File: src/rtl/frequency_divider_if.sv
// rtl/frequency_divider_if.sv - command and divided-output bundle for frequency_divider
interface frequency_divider_if #(
    parameter int CNT_W = 2
);
    logic             start;
    logic             stop;
    logic [CNT_W-1:0] count;
    logic             running;
    logic             clk_div2;
    logic             clk_out;
    logic             tick;
    logic             clk_div3;

    modport master (
        output start,
        output stop,
        input  count,
        input  running,
        input  clk_div2,
        input  clk_out,
        input  tick,
        input  clk_div3
    );

    modport slave (
        input  start,
        input  stop,
        output count,
        output running,
        output clk_div2,
        output clk_out,
        output tick,
        output clk_div3
    );
endinterface

File: src/rtl/frequency_divider.sv
// rtl/frequency_divider.sv - start/stop-controlled binary divider with wrap tick
// Optional FREQDIV_DIV3_EN adds a 50%-duty clk/3 output built from a negedge-retimed mod-3 counter.
module frequency_divider #(
    parameter int CNT_W = 2
) (
    input  logic              clk,
    input  logic              rst_n,
    frequency_divider_if.slave bus
);
    typedef enum logic {
        ST_IDLE = 1'b0,
        ST_RUN  = 1'b1
    } state_t;

    localparam logic [CNT_W-1:0] CNT_MAX = '1;

    state_t           state;
    state_t           state_next;
    logic [CNT_W-1:0] count_q;
    logic [CNT_W-1:0] count_d;
    logic             tick_q;
    logic             tick_d;

    always_ff @(posedge clk or negedge rst_n) begin
        if (!rst_n) begin
            state   <= ST_IDLE;
            count_q <= '0;
            tick_q  <= 1'b0;
        end else begin
            state   <= state_next;
            count_q <= count_d;
            tick_q  <= tick_d;
        end
    end

    // start overrides stop, stop overrides counting
    always_comb begin
        state_next = state;
        count_d    = count_q;
        tick_d     = 1'b0;
        if (bus.start) begin
            state_next = ST_RUN;
            count_d    = '0;
        end else if (bus.stop) begin
            state_next = ST_IDLE;
        end else begin
            case (state)
                ST_RUN: begin
                    count_d = count_q + 1'b1;
                    tick_d  = (count_q == CNT_MAX);
                end
                default: begin
                    count_d = count_q;
                end
            endcase
        end
    end

    assign bus.count    = count_q;
    assign bus.running  = (state == ST_RUN);
    assign bus.tick     = tick_q;
    assign bus.clk_div2 = count_q[0];
    assign bus.clk_out  = count_q[CNT_W-1];

`ifdef FREQDIV_DIV3_EN
    logic       advance;
    logic [1:0] div3_cnt;
    logic       div3_neg;

    assign advance = (state == ST_RUN) && !bus.start && !bus.stop;

    always_ff @(posedge clk or negedge rst_n) begin
        if (!rst_n) begin
            div3_cnt <= 2'd0;
        end else if (bus.start) begin
            div3_cnt <= 2'd0;
        end else if (advance) begin
            div3_cnt <= (div3_cnt == 2'd2) ? 2'd0 : div3_cnt + 2'd1;
        end
    end

    // Half-cycle delayed copy stretches the one-of-three high phase to 1.5 cycles
    always_ff @(negedge clk or negedge rst_n) begin
        if (!rst_n) begin
            div3_neg <= 1'b0;
        end else if (bus.start) begin
            div3_neg <= 1'b0;
        end else if (state == ST_RUN) begin
            div3_neg <= div3_cnt[0];
        end
    end

    assign bus.clk_div3 = (state == ST_RUN) && (div3_cnt[0] || div3_neg);
`else
    assign bus.clk_div3 = 1'b0;
`endif
endmodule

File: src/flat_wrapper.sv
// flat-port wrapper written by rule: the top's interface ports become plain ports
module frequency_divider_flat 
#(
    parameter int CNT_W = 2
)
  (clk, rst_n, bus_start, bus_stop, bus_count, bus_running, bus_clk_div2, bus_clk_out, bus_tick, bus_clk_div3);
  frequency_divider_if #(.CNT_W(CNT_W)) bus_i ();
  input  logic clk;
  input  logic rst_n;
  input wire logic [$bits(bus_i.start)-1:0] bus_start;
  input wire logic [$bits(bus_i.stop)-1:0] bus_stop;
  output wire logic [$bits(bus_i.count)-1:0] bus_count;
  output wire logic [$bits(bus_i.running)-1:0] bus_running;
  output wire logic [$bits(bus_i.clk_div2)-1:0] bus_clk_div2;
  output wire logic [$bits(bus_i.clk_out)-1:0] bus_clk_out;
  output wire logic [$bits(bus_i.tick)-1:0] bus_tick;
  output wire logic [$bits(bus_i.clk_div3)-1:0] bus_clk_div3;
  assign bus_i.start = bus_start;
  assign bus_i.stop = bus_stop;
  assign bus_count = bus_i.count;
  assign bus_running = bus_i.running;
  assign bus_clk_div2 = bus_i.clk_div2;
  assign bus_clk_out = bus_i.clk_out;
  assign bus_tick = bus_i.tick;
  assign bus_clk_div3 = bus_i.clk_div3;
  frequency_divider #(.CNT_W(CNT_W)) u_core (.clk(clk), .rst_n(rst_n), .bus(bus_i));
endmodule
File: config.mk
export PLATFORM = ihp-sg13g2
export DESIGN_NAME = frequency_divider_flat
export DESIGN_NICKNAME = d
export VERILOG_FILES = /design/src/rtl/frequency_divider_if.sv /design/src/rtl/frequency_divider.sv /design/src/flat_wrapper.sv
export SDC_FILE = /design/constraint.sdc
export NUM_CORES = 1
export LEC_CHECK = 0
export BUFFER_PORTS_ARGS = -buffer_cell sg13g2_buf_2
export CAP_MARGIN = 10
export CORE_AREA = 18 18 81 84
export DETAILED_ROUTE_END_ITERATION = 7
export DIE_AREA = 0 0 99 102
export PLACE_DENSITY = 0.3
export SYNTH_ARGS = -nofsm -noshare
export SYNTH_HDL_FRONTEND = slang
export SYNTH_SLANG_ARGS = --single-unit
export TNS_END_PERCENT = 20
File: constraint.sdc
create_clock -name clk -period 1.4 [get_ports clk]
set_clock_uncertainty 0.2 [all_clocks]
set_input_delay 0.14 -clock clk [delete_from_list [all_inputs] [get_ports clk]]
set_output_delay 0.14 -clock clk [all_outputs]
set_load 0.05 [all_outputs]
## Word level (Yosys, flattened, before mapping)

Cells that the tools add are included.

- Output and inout bits: 7
- Word-level logic and storage cells: 17
- Flip-flop bits (word level): 4

- Reduce and logical (&&, ||, !) cells: 3
- Add/subtract/negate cells: 1
- Mux-type cells: 8
- Equality and inequality tests: 2

Operator list:

| operator | count |
|---|---|
| $mux 2 | 3 |
| $mux 1 | 5 |
| $reduce_bool 2->1 | 2 |
| $add 2x1->2 const B | 1 |
| $eq 2x2->1 const B | 1 |
| $ne 2x2->1 const B | 1 |
| $reduce_and 2->1 | 1 |

## Depth between registers and ports, before layout

Gate-level depths: netlist of the first run.

- Word-level depth: 4
- Mapped depth: 3

## Worst setup path after synthesis of the first run

OpenSTA, ideal clock, no wires.

- Kind: register to register
- Start point: reg u_core.count_q[0] (netlist: u_core.bus.count[0])
- End point: reg u_core.count_q[1] (netlist: u_core.bus.count[1])
- Period minus slack after synthesis: 0.965 ns
- Setup slack: 0.435 ns
- Arrival time: 0.644 ns
- Path buffers: 0
- Stages on the path, launching flop included: 4
- Cell sequence: dfrbpq_1 -> nand3b_1 -> xnor2_1 -> nor2_1

- Word-level cells in the longest chain between the ends: 4

Ends and longest elaborated chain:

| item | RTL line | text |
|---|---|---|
| start, declared | frequency_divider.sv:19 | `logic [CNT_W-1:0] count_q;` |
| start signal, assigned | frequency_divider.sv:31 | `count_q <= count_d;` |
| $add 2x1->2 | frequency_divider.sv:49 | `count_d = count_q + 1'b1;` |
| $mux 2 | frequency_divider.sv:47 | `case (state)` |
| $mux 2 | frequency_divider.sv:44 | `end else if (bus.stop) begin` |
| $mux 2 | frequency_divider.sv:41 | `if (bus.start) begin` |

No other way between the ends. The select of a mux whose other input is x is not followed.
A chain may end at the register's enable or synchronous reset.

## Worst setup path in the final report of the first run

- Start point: in bus_start
- End point: reg u_core.tick_q (netlist: u_core.bus.tick)

- Word-level cells in the longest chain between the ends: 1

Ends and longest elaborated chain:

| item | RTL line | text |
|---|---|---|
| start, declared | flat_wrapper.sv:10 | `input wire logic [$bits(bus_i.start)-1:0] bus_start;` |
| $mux 1 | frequency_divider.sv:41 |  |
| named net u_core.tick_d | frequency_divider.sv:22 | `logic tick_d;` |
| end signal, assigned | frequency_divider.sv:32 | `tick_q <= tick_d;` |
| end, declared | frequency_divider.sv:21 | `logic tick_q;` |

The timed path passes the listed nets, and every way through them passes these cells.

==> flow_summary.rst, run 1 <==
.. list-table::
   :header-rows: 1

   * - Metric
     - Value
   * - Top_reg_cell synth
     - sg13g2_dfrbpq_1
   * - Most area-hungry cell type in the Yosys netlist
     - sg13g2_dfrbpq_1
   * - CTS tree
     - built
   * - Data required time of the critical path
     - around 1.2 ns
   * - Reg clk slew, reported paths
     - around 0.03 ns
   * - # Post-CTS Setup Buffers
     - 0
   * - Portion of the clock cycle consumed by the worst path in the final layout
     - about 63%
   * - Library cell with the highest instance count after synthesis
     - sg13g2_dfrbpq_1
   * - HPWL Detailed
     - 572.2 µm
   * - Crit. End Element
     - flop
   * - First-pass iteration count of the detailed router
     - 2
   * - Achievable clock frequency
     - 1128 MHz
   * - Cell types occupying the most area after synthesis
     - sg13g2_dfrbpq_1 (62%), sg13g2_buf_1 (6.9%), sg13g2_nand2b_1 (5.8%), sg13g2_nor2_1 (4.6%), sg13g2_xnor2_1 (4.6%)
   * - Total power consumption of the routed design
     - between 0.2 and 0.3 mW
   * - Number of nets produced by synthesis
     - 21
   * - Total of flip-flops plus latches after synthesis
     - 4
   * - Number of fill cells in the layout
     - about 300
   * - Most used standard cells in the synthesized netlist
     - sg13g2_dfrbpq_1 (4), sg13g2_buf_1 (3), sg13g2_nand2b_1 (2), sg13g2_nor2_1 (2)
   * - Maxcap violations
     - 0
   * - Final std cell area, no fill
     - between 400 and 500 µm²
   * - Hold Fails Final Rpt
     - 0
   * - Worst Path Buf+Inv
     - 2
   * - Core Region
     - between 0.004 and 0.005 mm²
   * - Number of nets with antenna violations after routing
     - 0
   * - Setup TNS
     - 0 ns
   * - Initial antenna violation count
     - 0
   * - Fin nets
     - 33
   * - Shortest clock period the worst path allows after layout
     - around 0.89 ns
   * - Fraction of the yosys area taken by sequential cells
     - 62.43%
   * - Area share of the largest cell type after synthesis
     - between 60 and 70%
   * - Post-CTS resize count
     - 0
   * - Final Max Tran Viols
     - 0
   * - I/O pin total
     - 11
   * - Signed area change from the synthesized netlist to the final layout
     - 32.95%
   * - Initial cell density of the core
     - 7.828%
   * - Maximum number of pins on one net before global-route repair
     - 5
   * - Vert. Die Dim
     - approximately 100 µm
   * - Count of clock tree sinks
     - 4
   * - Worst-case clock buffer depth
     - 2
   * - CTS Root Cell
     - sg13g2_buf_2
   * - Pins over their fanout limit
     - 0
   * - Number of unique standard cell types used by synthesis
     - 10
   * - First-pass GRT wire length
     - 986 µm
   * - RSZ-0062 raised after global routing
     - no
   * - Number of antenna cells inserted
     - 0
   * - Result of the run
     - finished clean
   * - Crit start category
     - input port
   * - Global router's overall resource usage
     - roughly 1.0%
   * - Static leakage power
     - approximately 230 nW
   * - Maximum level of the CTS H-tree
     - 1
   * - Post-synthesis cell area
     - 313.9 µm²
   * - Site Rows
     - 17
   * - Number of buffers added by the clock tree synthesis step
     - 3
   * - Remaining global-route overflow
     - 0
   * - Worst slew margin
     - between 90% and 100%
   * - Slowest stage cell, crit path
     - sg13g2_dlygate4sd3_1
   * - Final core utilization
     - 10.41%
   * - Number of global-route vias before repair
     - roughly 160
   * - Die boundary width
     - a little under 100 µm
   * - Slack of the worst reg-to-reg path
     - 0.57 ns
   * - Max FO, Critical Path
     - 4
   * - Avg Synthesized Cell Area
     - ~18 µm²
   * - Proportion of layout cells with a drive suffix above 1
     - between 40 and 50%
   * - Number of DRC violations after detailed-routing iteration 0
     - 6
   * - Synth Instances
     - 17
   * - Worst supply voltage drop on vdd
     - ~0.94 mV
   * - Worst-Skew Late Latency
     - 0.13 ns
   * - Worst path cell trace
     - dlygate4sd3_1 -> buf_2 -> nor3_1
   * - Critical path class
     - input port to flop
   * - Worst Max-Slew Pin Slew
     - 0.1174 ns
   * - Post-detailed-routing wire length
     - between 600 and 700 µm
   * - Inserted tap cell count
     - 0
   * - I/O Buffers
     - 9
   * - Crit path max-delay family
     - buffers and inverters
   * - Die ar.
     - approximately 0.010 mm²
   * - Endpoint arrival time on the critical path
     - between 0.6 and 0.7 ns
   * - Slowest stage delay, CP
     - roughly 0.36 ns
   * - Number of vias per cell
     - about 4.6
   * - Final count of negative-setup-slack endpoints
     - 0
   * - Routability-driven placement congestion ratio
     - around 0.47
   * - Placed standard-cell area
     - 373.8 µm²
   * - Power Dens Cells
     - between 600 and 700 mW/mm²
   * - Detailed-route DRC error count
     - 0
   * - Via count
     - approximately 120
   * - Classification of the worst-slack hold path
     - input port to asynchronous set/reset pin
   * - Number of warnings issued by yosys
     - 1
   * - Average detailed-routed wire length per instance
     - 24.67 µm
==> worst reg2reg max path: stages (launching register included) <==
cell and delay, ns:
sg13g2_dfrbpq_1 0.22, sg13g2_nand3b_1 0.14, sg13g2_xnor2_1 0.12, sg13g2_nor2_1 0.05
==> power by group <==
| group | internal, mW | switching, mW |
|---|---|---|
| sequential | 0.161 | 0.00376 |
| clock | 0.0417 | 0.0272 |
| combinational | 0.0146 | 0.0306 |
==> per-stage QoR <==
| stage | hold WS, ns | setup slack, ns | std cells |
|---|---|---|---|
| after floorplan | -0.004147 | 0.4354 | 17 |
| after global placement | 0.08505 | 0.5671 | 23 |
| after detailed placement | 0.08327 | 0.5661 | 23 |
| after CTS | 0.003785 | 0.5126 | 27 |
| after global routing | 0.001754 | 0.4623 | 27 |
| final | 0.005135 | 0.5133 | 27 |
==> layout by cell type, fill, tap and decap left out <==
cell type / netlist / routed
sg13g2_nand2b_1: 2 / 2
sg13g2_buf_2: 0 / 12
sg13g2_nor3_1: 1 / 1
sg13g2_dfrbpq_1: 4 / 4
sg13g2_xnor2_1: 1 / 1
sg13g2_nand3b_1: 1 / 1
sg13g2_inv_1: 1 / 1
sg13g2_tielo: 1 / 1
sg13g2_xor2_1: 1 / 1
sg13g2_dlygate4sd3_1: 0 / 1
sg13g2_nor2_1: 2 / 2
==> logic make-up after synthesis <==
logic type / after synthesis / share of synthesized area [%]
other: 1 / 2.312
flip-flops: 4 / 62.43
AND/OR/NAND/NOR: 6 / 17.34
buffers and inverters: 4 / 8.671
XOR/XNOR: 2 / 9.249
==> area by class of cell <==
type,instances,area [µm²],area share (%)
sequential,4,196.0,46.96
timing repair buffer,10,97.98,23.48
multi-input combinational,8,83.46,20.00
clock buffer,3,27.22,6.522
tie,1,7.258,1.739
inverter,1,5.443,1.304
==> path summary, 6_finish.rpt <==
kind	startpoint	endpoint	depth (start not counted)
hold reg to reg	u_core.bus.count[1]	u_core.bus.tick	2
setup reg to reg	u_core.bus.count[0]	u_core.bus.count[1]	3
max in group asynchronous	rst_n	u_core.bus.count[0]	1
setup / recovery	bus_start	u_core.bus.tick	3
hold / removal	rst_n	u_core.bus.tick	1
min in group clk	bus_stop	u_core.bus.tick	3
==> repair_timing <==
item                                    in CTS  in global routing
hold buffers                                 1                  0
hold endpoints to repair                     4                  0
endpoints found under the setup margin       0                  0
==> registers in the layout (all words and copies together) (netlist names) <==
register	cells
u_core.bus.count	2
u_core.bus.running	1
u_core.bus.tick	1
==> layer usage <==
layer	global-route usage, %	vias up	wire (µm)
Metal2	1.598	52	201
Metal3	2.453	0	464
Metal5	0	-	0
Metal1	-	71	-
Metal4	0	0	0
Note: power is estimated with default switching activity, not from simulation.
==> run 2, diff against run 1 <==
Clock period 1.4 ns to 0.8 ns, I/O delays scaled along.
==> flow_summary.rst, run 2 (synthesis results as in run 1) <==
.. list-table::
   :header-rows: 1

   * - Metric
     - Value
   * - Number of vias per cell
     - 4.897 (+7.5%)
   * - Post-place setup slack
     - 0.01642 ns (-0.5496 ns)
   * - Number of nets with antenna violations after routing
     - 0 (unchanged)
   * - Metal2 GRT Util
     - 1.034% (-0.56 points)
   * - Average detailed-routed wire length per instance
     - 24.83 µm (+0.65%)
   * - Max FO, Critical Path
     - 3 (-1)
   * - Portion of the clock cycle consumed by the worst path in the final layout
     - between 90% and 100%
   * - Setup TNS
     - 0 ns (unchanged)
   * - Routed length on Metal2
     - 204 µm (+1.5%)
   * - First-pass iteration count of the detailed router
     - 2 (unchanged)
   * - Placed standard-cell area
     - 384.7 µm² (+2.9%)
   * - Count of placed standard cells including taps
     - 24 (+4.3%)
   * - Final count of negative-setup-slack endpoints
     - 0 (unchanged)
   * - Via count
     - 142 (+15%)
   * - Initial antenna violation count
     - 0 (unchanged)
   * - Reg clk slew, reported paths
     - 0.03 ns (about the same)
   * - Metal4 wirelength from detailed routing
     - 0 µm (unchanged)
   * - Fin nets
     - 34 (+3.0%)
   * - First-pass GRT wire length
     - 993 µm (+0.71%)
   * - Slack of the worst reg-to-reg path
     - 0.005 ns (-0.57 ns)
   * - Crit start category
     - flop
   * - Achievable clock frequency
     - roughly 1300 MHz
   * - Violated checks
     - hold timing
   * - Pins over their fanout limit
     - 0 (unchanged)
   * - Die boundary width
     - 99 µm (unchanged)
   * - Result of the run
     - complete, but fails checks
   * - Metal3 wire length
     - 516 µm (+11%)
   * - Number of fill cells in the layout
     - 306 (unchanged)
   * - Maximum level of the CTS H-tree
     - 1 (unchanged)
   * - Final std cell area, no fill
     - 471.7 µm² (+13%)
   * - Initial cell density of the core
     - 7.828% (unchanged)
   * - Worst-case clock buffer depth
     - 2 (unchanged)
   * - Post-cts hold buffer count
     - 1 (unchanged)
   * - RSZ-0062 raised after global routing
     - yes
   * - Global router's overall resource usage
     - 1.074% (+0.031 points)
   * - Remaining global-route overflow
     - 0 (unchanged)
   * - Number of buffers added by the clock tree synthesis step
     - 3 (unchanged)
   * - I/O Buffers
     - 9 (unchanged)
   * - Hold Fails Final Rpt
     - 4 (+4)
   * - Core Region
     - 0.004010 mm² (unchanged)
   * - Slowest stage cell, crit path
     - sg13g2_dfrbpq_2
   * - # Post-CTS Setup Buffers
     - 0 (unchanged)
   * - Hold_ws
     - -0.1141 ns (-0.1193 ns)
   * - Crit path max-delay family
     - flip-flops
   * - CTS tree
     - built
   * - Die ar.
     - 0.01010 mm² (unchanged)
   * - Site Rows
     - 17 (unchanged)
   * - Static leakage power
     - 223.1 nW (-1.2%)
   * - Number of DRC violations after detailed-routing iteration 0
     - 5 (-1)
   * - Proportion of layout cells with a drive suffix above 1
     - 51.72% (+7.3 points)
   * - Inserted tap cell count
     - 0 (unchanged)
   * - Worst path cell trace
     - nand3b_1 -> xnor2_1 -> nor2_1
   * - Final Max Tran Viols
     - 0 (unchanged)
   * - Slowest stage delay, CP
     - 0.19 ns (-0.17 ns)
   * - Crit. End Element
     - flop
   * - Worst Path Buf+Inv
     - 0 (-2)
   * - Routability-driven placement congestion ratio
     - 0.4578 (-1.7%)
   * - Post-detailed-routing wire length
     - 720 µm (+8.1%)
   * - Worst Max-Slew Pin Slew
     - 0.1188 ns (+0.001422 ns)
   * - Worst supply voltage drop on vdd
     - 3.933 mV (+320%)
   * - Maximum number of pins on one net before global-route repair
     - 5 (unchanged)
   * - Max FFs per register
     - 2 (unchanged)
   * - Metal3 layer usage reported by global route
     - 3.010% (+0.56 points)
   * - Count of clock tree sinks
     - 4 (unchanged)
   * - Critical path class
     - flop to flop
   * - Worst-Skew Late Latency
     - 0.13 ns (about the same)
   * - GR Metal4 Demand/Resource
     - 0% (unchanged)
   * - Power Dens Cells
     - 1134 mW/mm² (+69%)
   * - Detailed-route DRC error count
     - 0 (unchanged)
   * - CTS Root Cell
     - sg13g2_buf_2
   * - Shortest clock period the worst path allows after layout
     - between 0.7 and 0.8 ns
   * - Final std cells w/o fill
     - 29 (+7.4%)
   * - Maxcap violations
     - 0 (unchanged)
   * - Number of antenna cells inserted
     - 0 (unchanged)
   * - Number of global-route vias before repair
     - 158 (-0.63%)
   * - Data required time of the critical path
     - 0.62 ns (-0.58 ns)
   * - Signed area change from the synthesized netlist to the final layout
     - 50.29%
   * - Vert. Die Dim
     - 102 µm (unchanged)
   * - Classification of the worst-slack hold path
     - input port to flop
   * - Worst slew margin
     - 95.26% (about the same)
   * - Most common cell after layout, fill and taps aside
     - sg13g2_buf_2
   * - GRT Max-Usage Layer
     - Metal3
   * - Endpoint arrival time on the critical path
     - 0.62 ns (-0.07 ns)
   * - I/O pin total
     - 11 (unchanged)
   * - Worst Setup Slack, final
     - 0.004571 ns (-0.5087 ns)
-- run 2: cell count changes in the layout (fill, tap and decap cells not counted) --
cell	delta
sg13g2_buf_4	+1
sg13g2_buf_1	+1
sg13g2_dfrbpq_2	+2
sg13g2_buf_2	-2
sg13g2_buf_8	+2
sg13g2_dfrbpq_1	-2
-- run 2: worst reg2reg max path, stage by stage, from the launching register on --
cell	delay (ns)
sg13g2_dfrbpq_2	0.19
sg13g2_nand3b_1	0.12
sg13g2_xnor2_1	0.12
sg13g2_nor2_1	0.05
-- run 2: final cells by class --
cell class | count | area (µm²) | area share [%]
sequential | 4 | 199.6 | 42.31
timing repair buffer | 11 | 141.5 | 30.00
multi-input combinational | 8 | 83.46 | 17.69
clock buffer | 4 | 34.47 | 7.308
tie | 1 | 7.258 | 1.538
inverter | 1 | 5.443 | 1.154
-- run 2: layer usage --
metal   part of all wire (%)  up-vias
Metal4                     0        0
Metal1                     -       74
Metal3                    72        0
Metal5                     0        -
Metal2                    28       68
-- run 2: where the power goes --
group	internal [mW]	total (mW)	switching, mW
clock network	0.0872	0.141	0.0537
logic	0.0446	0.105	0.0601
registers	0.285	0.289	0.00456
total	0.417	0.535	0.118
-- run 2: through the flow --
| step | utilization, % | total power [mW] |
|---|---|---|
| finish | 11.76 | 0.5351 |
| global placement | 9.593 | 0.3744 |
| CTS | 11.76 | 0.5396 |
| global route | 11.76 | 0.5566 |
| detailed placement | 9.593 | 0.3736 |
| floorplan | - | 0.3484 |
-- run 2: worst paths after layout --
kind	startpoint	endpoint	cells past startpoint
max	u_core.bus.running	u_core.bus.count[1]	3
min	bus_start	u_core.bus.count[1]	2
max reg2reg	u_core.bus.running	u_core.bus.count[1]	3
min reg2reg	u_core.bus.count[0]	u_core.bus.tick	2
max in group asynchronous	rst_n	u_core.bus.count[0]	2
min in group asynchronous	rst_n	u_core.bus.tick	2
-- run 2: timing repair --
item                                   4_1_cts  5_1_grt
pin swaps                                    0        1
setup endpoints to repair                    2        3
endpoints found under the hold margin        8        4
gates resized for setup                      6        0
